**config.mk**
```make
export PLATFORM = asap7
export DESIGN_NAME = rx_word_assembler
export DESIGN_NICKNAME = d
export VERILOG_FILES = /design/src/rtl/rx_pkg.sv /design/src/rtl/rx_sync_fifo.sv /design/src/rtl/rx_word_assembler.sv
export SDC_FILE = /design/constraint.sdc
export NUM_CORES = 1
export LEC_CHECK = 0
export BUFFER_PORTS_ARGS = -buffer_cell BUFx4_ASAP7_75t_R
export CORE_UTILIZATION = 49
export CORNER = TC
export CTS_CLUSTER_DIAMETER = 5
export DETAILED_ROUTE_END_ITERATION = 7
export PLACE_DENSITY = 0.75
export RECOVER_POWER = 25
export SKIP_CTS_REPAIR_TIMING = 1
export SYNTH_ARGS = -nofsm -noshare
export SYNTH_HDL_FRONTEND = slang
export SYNTH_SLANG_ARGS = --single-unit
```
**constraint.sdc**
```tcl
# times in ps, capacitances in fF
create_clock -name WCLK -period 392 [get_ports WCLK]
set_input_delay 19.6 -clock WCLK [delete_from_list [all_inputs] [get_ports WCLK]]
set_output_delay 19.6 -clock WCLK [all_outputs]
set_load 5 [all_outputs]
```
**src/rtl/rx_pkg.sv**
```systemverilog
// rtl/rx_pkg.sv - K codes and FIFO entry type shared by the rx word assembler
package rx_pkg;

    localparam logic [7:0] K_SOF  = 8'hFC;
    localparam logic [7:0] K_EOF  = 8'hBC;
    localparam logic [7:0] K_IDLE = 8'h3C;

    localparam int MAX_BYTES = 8;

    // Sized for the widest word; narrower builds leave the upper data bits zero.
    typedef struct packed {
        logic                   sof;
        logic [8*MAX_BYTES-1:0] data;
    } rx_entry_t;

endpackage

```
**src/rtl/rx_sync_fifo.sv**
```systemverilog
// rtl/rx_sync_fifo.sv - single-clock fall-through FIFO of rx entries with occupancy
module rx_sync_fifo
    import rx_pkg::*;
#(
    parameter int DEPTH = 8,
    localparam int AW = $clog2(DEPTH)
) (
    input  logic      clk,
    input  logic      reset,
    input  logic      push,
    input  rx_entry_t push_entry,
    input  logic      pop,
    output rx_entry_t head,
    output logic      full,
    output logic      empty,
    output logic [AW:0] size
);

    rx_entry_t     mem [DEPTH];
    logic [AW-1:0] wr_ptr;
    logic [AW-1:0] rd_ptr;
    logic          do_push;
    logic          do_pop;

    assign full    = (size == (AW+1)'(DEPTH));
    assign empty   = (size == '0);
    assign do_push = push && !full;
    assign do_pop  = pop && !empty;

    always_ff @(posedge clk) begin
        if (do_push) begin
            mem[wr_ptr] <= push_entry;
        end
    end

    always_ff @(posedge clk) begin
        if (reset) begin
            wr_ptr <= '0;
            rd_ptr <= '0;
            size   <= '0;
        end else begin
            if (do_push) begin
                wr_ptr <= wr_ptr + 1'b1;
            end
            if (do_pop) begin
                rd_ptr <= rd_ptr + 1'b1;
            end
            case ({do_push, do_pop})
                2'b10:   size <= size + 1'b1;
                2'b01:   size <= size - 1'b1;
                default: size <= size;
            endcase
        end
    end

    // Gating on empty keeps the head at zero after reset without clearing the array.
    assign head = empty ? '0 : mem[rd_ptr];

endmodule

```
**src/rtl/rx_word_assembler.sv**
```systemverilog
// rtl/rx_word_assembler.sv - decoded bytes to BYTES-wide words with error counters; RX_FRAME_TAG_EN enables SOF tagging
module rx_word_assembler
    import rx_pkg::*;
#(
    parameter int BYTES     = 3,
    parameter int DEPTH     = 8,
    parameter int CNT_WIDTH = 8
) (
    input  logic                     WCLK,
    input  logic                     RESET,
    input  logic                     SYM_VALID,
    input  logic                     SYM_K,
    input  logic [7:0]               SYM_DATA,
    input  logic                     SYM_ERR,
    output logic [8*BYTES-1:0]       OUT_DATA,
    output logic                     OUT_SOF,
    output logic                     OUT_VALID,
    input  logic                     OUT_READY,
    output logic [$clog2(DEPTH):0]   FIFO_SIZE,
    output logic [CNT_WIDTH-1:0]     DECODER_ERR_CNT,
    output logic [CNT_WIDTH-1:0]     FRAME_ERR_CNT,
    output logic [CNT_WIDTH-1:0]     LOST_ERR_CNT
);

    localparam int              SEL_W    = $clog2(BYTES);
    localparam logic [SEL_W-1:0] LAST_SEL = SEL_W'(BYTES - 1);

    logic [SEL_W-1:0]       byte_sel;
    logic [8*(BYTES-1)-1:0] word_buf;
    logic                   stage_valid;
    logic [8*BYTES-1:0]     stage_data;
    logic                   stage_sof;
    logic                   is_err;
    logic                   is_k;
    logic                   is_data;
    logic                   complete;
    logic                   fifo_full;
    logic                   fifo_empty;
    rx_entry_t              push_entry;
    rx_entry_t              head;

    assign is_err   = SYM_VALID && SYM_ERR;
    assign is_k     = SYM_VALID && !SYM_ERR && SYM_K;
    assign is_data  = SYM_VALID && !SYM_ERR && !SYM_K;
    assign complete = is_data && (byte_sel == LAST_SEL);

    // word_buf holds slots 0..BYTES-2; the final byte goes straight into the stage.
    always_ff @(posedge WCLK) begin
        if (RESET) begin
            byte_sel    <= '0;
            word_buf    <= '0;
            stage_valid <= 1'b0;
            stage_data  <= '0;
        end else begin
            stage_valid <= complete;
            if (complete) begin
                stage_data <= {word_buf, SYM_DATA};
                byte_sel   <= '0;
            end else if (is_data) begin
                for (int i = 0; i < BYTES - 1; i++) begin
                    if (byte_sel == SEL_W'(i)) begin
                        word_buf[8*(BYTES-2-i) +: 8] <= SYM_DATA;
                    end
                end
                byte_sel <= byte_sel + 1'b1;
            end else if (is_k || is_err) begin
                byte_sel <= '0;
            end
        end
    end

`ifdef RX_FRAME_TAG_EN
    logic sof_pend;

    always_ff @(posedge WCLK) begin
        if (RESET) begin
            sof_pend      <= 1'b0;
            stage_sof     <= 1'b0;
            FRAME_ERR_CNT <= '0;
        end else begin
            if (is_err || complete) begin
                sof_pend <= 1'b0;
            end else if (is_k && SYM_DATA == K_SOF) begin
                sof_pend <= 1'b1;
            end else if (is_k && SYM_DATA == K_EOF) begin
                sof_pend <= 1'b0;
            end
            if (complete) begin
                stage_sof <= sof_pend;
            end
            if (is_k && byte_sel != '0 && FRAME_ERR_CNT != '1) begin
                FRAME_ERR_CNT <= FRAME_ERR_CNT + 1'b1;
            end
        end
    end
`else
    assign stage_sof     = 1'b0;
    assign FRAME_ERR_CNT = '0;
`endif

    // A full FIFO at the push edge drops the word even if the head pops that edge.
    always_ff @(posedge WCLK) begin
        if (RESET) begin
            DECODER_ERR_CNT <= '0;
            LOST_ERR_CNT    <= '0;
        end else begin
            if (is_err && DECODER_ERR_CNT != '1) begin
                DECODER_ERR_CNT <= DECODER_ERR_CNT + 1'b1;
            end
            if (stage_valid && fifo_full && LOST_ERR_CNT != '1) begin
                LOST_ERR_CNT <= LOST_ERR_CNT + 1'b1;
            end
        end
    end

    always_comb begin
        push_entry                    = '0;
        push_entry.sof                = stage_sof;
        push_entry.data[8*BYTES-1:0]  = stage_data;
    end

    rx_sync_fifo #(
        .DEPTH (DEPTH)
    ) u_fifo (
        .clk        (WCLK),
        .reset      (RESET),
        .push       (stage_valid),
        .push_entry (push_entry),
        .pop        (OUT_VALID && OUT_READY),
        .head       (head),
        .full       (fifo_full),
        .empty      (fifo_empty),
        .size       (FIFO_SIZE)
    );

    assign OUT_VALID = !fifo_empty;
    assign OUT_DATA  = head.data[8*BYTES-1:0];
    assign OUT_SOF   = head.sof;

    generate
        if (BYTES < MAX_BYTES) begin : g_pad
            logic unused_pad;
            assign unused_pad = ^head.data[8*MAX_BYTES-1:8*BYTES];
        end
    endgenerate

endmodule

```
==> impl_results.md, run 1 <==
- Syn Area/Cell: 0.1313 um^2
- M2 Use GR: 21.72%
- Max Fanout on Critical Path: 38
- Count of pins over their slew limit: 0
- Yosys top cell by area: DFFHQNx1
- GR Layer Usage M4: 2.514%
- Total die area: 444.4 um^2
- Drt wl/cell: 2.217 um
- Hold endpoint: byte_sel[0]
- Core area: 359.3 um^2
- Largest net degree at the start of global routing: 76
- Top cell type's share of synthesized area: 43.15%
- Design Power: 2.288 mW
- Share of synthesized flip-flops with an asynchronous set or reset: 0%
- Std cell rows: 70
- Crit path largest cell delay: 73 ps
- Design area: 194.5 um^2
- NetSw: 0.6728 mW
- Int Power: 1.615 mW
- Clock Skew: 7.030 ps
- Core Util, Final: 54.14%
- Total CTS buffers: 35
- DRC: 0
- Share of layout cells above drive strength 1: 36.40%
- Fmax: 2.599 GHz
- Seq pwr share: 36.5%
- 1st-iter DRT viols: 254
- Clock Root Buffer: BUFx4
- Reg2reg end: u_fifo.size[2]
- Yosys Warn Count: 1
- Multi-input gate area: 83.22 um^2
- Fin nets: 1428
- Hold Path Cell Cnt: 5
- DP Area: 180.4 um^2
- Ant diodes: 0
- Hold Crit Class: in2reg
- CP Class: reg2out
- Main synth FF type: DFFHQNx1
- Clock Sinks: 264
- Sw frac: 29.41%
- Slew at the pin with the worst max-slew slack: 144.4 ps
- GRT busiest layer: M2
- Worst vdd ir: 3.674 mV
- Final hold vios: 0
- Top cells by area, synth: DFFHQNx1 43%, NAND2x1 9.9%, OA211x2 7.8%
- Fillers: 1686
- Worst skew pair latency: 94 ps
- Comb power frac: 30.4%
- Routability Congestion: 0.5604
- M3 usage: 19.10%
- First-pass GRT wire length: 5.278 mm
- GRT Residual Overflow: 0
- Area delta synth->final: 9.014%
- R2R depth: 9
- Clk pin slew, worst setup/hold paths: 16 ps
- Slowest stage cell, crit path: DFFHQNx3
- Power per cell area: 11760 nW/um^2
- HPWL Detailed: 2.244 mm
- Register Area: 77.03 um^2
- Number of port buffers: 58
- Status: completed
- Clock H-tree levels: 2
- Sequential-to-total area share from yosys stat: 43.15%
- Crit-path cells: BUFx12f > BUFx12f > OA211x2 > OR3x1 > AND3x1 > BUFx4
- Num ports: 68
- Via density: 7.429
- # setup viols final: 0
- Max-Cap Viols: 0
- Cells after Synth: 1359
- Flops & latches, synth: 264
- Vias in the first global route: 10370
- Period utilisation layout: 98.14%
- Antenna Violating Nets Remaining: 0
- Cell repeated most along the worst path: BUFx12f
- Chip height: 21.08 um
- Post-Syn Area: 178.4 um^2
- FF-to-FF Start: u_fifo.size[1]
- Crit path launch type: flip-flop
- Worst EP required: 372 ps
- Starting Density: 49.66%
- Fin crit period: 384.7 ps
- Reg2reg setup slack: 46 ps
- TritonCTS clock tree: done
- CP endpoint kind: output port
- Slew headroom: 54.87%
- Setup TNS: 0 ps
- Router iterations before antenna repair: 4
- Critical Path AT: 365 ps
- Die W: 21.08 um
- Worst Min Path Start: SYM_K
- DR vias: 11690
- Clk pwr share: 33.1%
- Leak: 209.7 nW
- Max clock buf depth: 3
- Distinct cell type count after synthesis: 40
- DRT Wirelength: 3.489 mm
- Tot GR Track Use: 9.254%
-- cells by family (layout without fill, tap and decap cells) --
family | count (synthesis) | count (layout) | share of synthesized area (%)
AO/OA/AOI/OAI | 368 | 368 | 23.46
XOR/XNOR | 8 | 8 | 0.7273
adder cells (fa/ha/maj) | 1 | 1 | 0.1144
buffers and inverters | 270 | 337 | 10.17
flip-flops | 264 | 264 | 43.15
other | 1 | 9 | 0.02452
AND/OR/NAND/NOR | 447 | 447 | 22.36
-- through the flow --
step,std cells,worst slack [ps],hold WS [ps]
after floorplan,1367,56.23,26.22
after global placement,1472,59.93,51.45
final,1574,7.275,4.883
after detailed placement,1472,52.87,51.47
after global routing,1574,-2.582,0.4963
after CTS,1530,-11.93,-48.78
-- cell usage after synthesis, types with 2 or more instances --
cell,n
BUFx6f,6
OA21x2,94
BUFx2,96
OR4x1,3
DFFHQNx1,264
OR2x2,7
OR5x1,3
BUFx4f,5
AOI211x1,2
AND3x1,72
AO22x2,8
BUFx12f,9
XNOR2x2,6
NAND2x1,202
AND3x4,2
OAI22x1,16
AOI21x1,107
AND2x2,82
OAI21x1,3
NOR2x1,8
OR3x1,61
INVx1,140
BUFx3,12
OA211x2,119
AO21x1,17
-- placed cells by master (no fill, tap or decap), types with 50 or more instances in the layout --
cell type / synthesis / routed
AOI21x1: 107 / 107
OR3x1: 61 / 61
DFFHQNx1: 264 / 262
BUFx2: 96 / 50
INVx1: 140 / 139
OA21x2: 94 / 94
BUFx4: 0 / 63
NAND2x1: 202 / 202
AND3x1: 72 / 73
AND2x2: 82 / 82
OA211x2: 119 / 119
-- critical path: cells and delay by family (launching register included) --
kind | cells | cell delay (ps)
AND/OR/NAND/NOR | 2 | 52
buffers and inverters | 3 | 83
AO/OA/AOI/OAI | 1 | 46
flip-flops | 1 | 73
-- state kept, by name, indices dropped and copies added (netlist names), named ones only --
name	count
LOST_ERR_CNT	8
byte_sel	2
u_fifo.mem	192
word_buf	16
stage_data	24
DECODER_ERR_CNT	8
u_fifo.size	4
stage_valid	1
u_fifo.wr_ptr	3
u_fifo.rd_ptr	3
-- final cells by class --
| type | count | area share (%) |
|---|---|---|
| multi-input cells | 824 | 42.79 |
| clock buffers | 55 | 4.798 |
| tie cells | 9 | 0.2024 |
| well taps | 140 | 2.099 |
| inverters | 142 | 3.238 |
| clock inverters | 3 | 0.1274 |
| flip-flops and latches | 264 | 39.60 |
| repair buffers | 137 | 7.144 |
-- power by group through the flow --
stage / combinational [mW] / clock (mW) / sequential (mW)
4_1_cts: 0.653 / 0.761 / 0.836
5_1_grt: 0.720 / 0.788 / 0.834
6_report: 0.696 / 0.757 / 0.835
3_5_place_dp: 0.652 / 0 / 0.860
2_1_floorplan: 0.503 / 0 / 0.857
3_3_place_gp: 0.648 / 0 / 0.860
-- worst max path at each step --
stage	startpoint	endpoint	slack, ps	cells after the start
after detailed placement	u_fifo.size[2]	u_fifo.size[2]	53	9
after floorplan	u_fifo.size[1]	u_fifo.size[2]	56	9
final	flip-flop	OUT_DATA[22]	7	6
after global placement	u_fifo.size[3]	u_fifo.size[2]	60	9
after CTS	flip-flop	OUT_DATA[2]	-12	6
after global routing	flip-flop	OUT_DATA[22]	-3	6
-- metal layers --
metal	wire, um	share of wire (%)
M6	0	0
M3	1742	50
M7	0	0
M4	300	8.6
M2	1383	40
M5	63	1.8
(Power assumes the default switching activity.)
==> inputs of run 2 (changes only) <==
CORE_ASPECT_RATIO = 0.75   (was default)
==> impl_results.md, run 2 (same netlist as run 1, synthesis figures left out) <==
- Leak: 216.8 nW
- DRT Wirelength: 3.555 mm
- HPWL Detailed: 2.193 mm
- Worst EP required: 372 ps
- Area delta synth->final: 11.69%
- Routability Congestion: 0.5364
- Power per cell area: 13040 nW/um^2
- Max clock buf depth: 3
- Reg2reg setup slack: 39 ps
- Slew headroom: 16.97%
- DR vias: 11830
- Worst Min Path Start: OUT_READY
- Total die area: 445.2 um^2
- Largest register FFs: 192
- Largest net degree at the start of global routing: 52
- Crit-path leading delay family: buffers and inverters
- Starting Density: 50.11%
- Final hold vios: 0
- Max Fanout on Critical Path: 48
- DRC: 0
- Design Power: 2.599 mW
- WP buf/inv: 3
- DRT M2 WL: 1.447 mm
- Final worst slack: 1.853 ps
- Total CTS buffers: 30
- Count of pins over their slew limit: 0
- Fin crit period: 390.1 ps
- CP Class: reg2out
- Clock Root Buffer: BUFx8
- Chip height: 18.53 um
- Via density: 7.613
- Critical Path AT: 371 ps
- Clock H-tree levels: 1
- Std cell rows: 60
- Num ports: 68
- 1st-iter DRT viols: 300
- Status: completed
- Worst vdd ir: 5.928 mV
- Slew at the pin with the worst max-slew slack: 265.7 ps
- Hold Crit Class: in2reg
- # setup viols final: 0
- FF-to-FF Start: u_fifo.size[2]
- Clock Skew: 12.11 ps
- Crit path largest cell delay: 74 ps
- Die W: 24.03 um
- Reg2reg end: u_fifo.mem[6][16]
- M4 wire length: 368 um
- TritonCTS clock tree: done
- First-pass GRT wire length: 5.334 mm
- GRT Residual Overflow: 0
- Ant diodes: 0
- Fin nets: 1425
- CP endpoint kind: output port
- Hold Path Cell Cnt: 5
- Fillers: 1686
- Max-Cap Viols: 0
- R2R depth: 5
- Clk pin slew, worst setup/hold paths: 13 ps
- Hold endpoint: u_fifo.size[3]
- Period utilisation layout: 99.53%
- Slowest stage cell, crit path: DFFHQNx3
- Router iterations before antenna repair: 4
- DR WL M3: 1.663 mm
- Core area: 356.0 um^2
- Largest regs: u_fifo.mem: 192 flops, stage_data: 24 flops, word_buf: 16 flops
- Crit path launch type: flip-flop
- Tot GR Track Use: 9.136%
- RSZ-0062 raised after global routing: yes
- Vias in the first global route: 10330
- Clock Sinks: 264
- Drt wl/cell: 2.288 um
- Share of layout cells above drive strength 1: 36.33%
- Fmax: 2.563 GHz
- Reg with most FFs: u_fifo.mem
- Commonest non-fill, non-tap cell in the layout: DFFHQNx1
- Number of port buffers: 58
- Max layer used: M5
- Place WS: 51.34 ps
- Antenna Violating Nets Remaining: 0
- Fin Hold WS: 4.686 ps
- Crit-path cells: BUFx3 > BUFx16f > OA211x2 > OR3x1 > AND3x1 > BUFx4
- Worst skew pair latency: 100 ps
- Most frequent cells in the layout: 261 x DFFHQNx1, 203 x NAND2x1, 139 x INVx1
run 2: through the flow:
stage	cell area [um^2]	std cells	setup TNS [ps]	utilization, %
3_3_place_gp	179.1	1443	0	50.30
5_1_grt	199.3	1554	-10.80	55.97
6_report	199.3	1554	0	55.97
2_1_floorplan	178.8	1367	0	-
3_5_place_dp	179.1	1443	0	50.30
4_1_cts	193.8	1499	-377.2	54.44
run 2: worst max-delay path by stage:
stage | end | slack (ps) | cells after the start
after global placement | u_fifo.size[2] | 59 | 9
after floorplan | u_fifo.size[2] | 56 | 9
final | OUT_DATA[9] | 2 | 6
after CTS | OUT_DATA[10] | -23 | 6
after global routing | OUT_DATA[3] | -4 | 7
after detailed placement | u_fifo.size[2] | 51 | 9
run 2: report_power, final:
part | leakage [nW] | switching, mW | internal (mW)
Clock | 20.3 | 0.399 | 0.638
Sequential | 57.2 | 0.0144 | 0.823
Combinational | 139 | 0.374 | 0.350
Total | 217 | 0.788 | 1.81
run 2: metal layers:
metal / up-vias / global-route usage [%]
M4: 88 / 2.193
M7: - / 0
M1: 4591 / -
M6: 0 / 0
M3: 708 / 17.71
M2: 6443 / 23.30
M5: 0 / 1.373
run 2: worst register-to-register path: cells and delay by family, from the launching register on:
kind / cells / stage delay [ps]
simple gates: 2 / 136
compound gates: 2 / 62
flops: 1 / 77
buf+inv: 1 / 66
run 2: cell type report:
type | count | area [um^2] | share of cell area [%]
clock buffers | 37 | 11.17 | 5.605
tie cells | 9 | 0.3937 | 0.1976
flip-flops and latches | 264 | 77.04 | 38.66
repair buffers | 139 | 14.23 | 7.141
inverters | 142 | 6.299 | 3.161
multi-input cells | 824 | 83.05 | 41.68
clock inverters | 19 | 3.587 | 1.800
well taps | 120 | 3.499 | 1.756
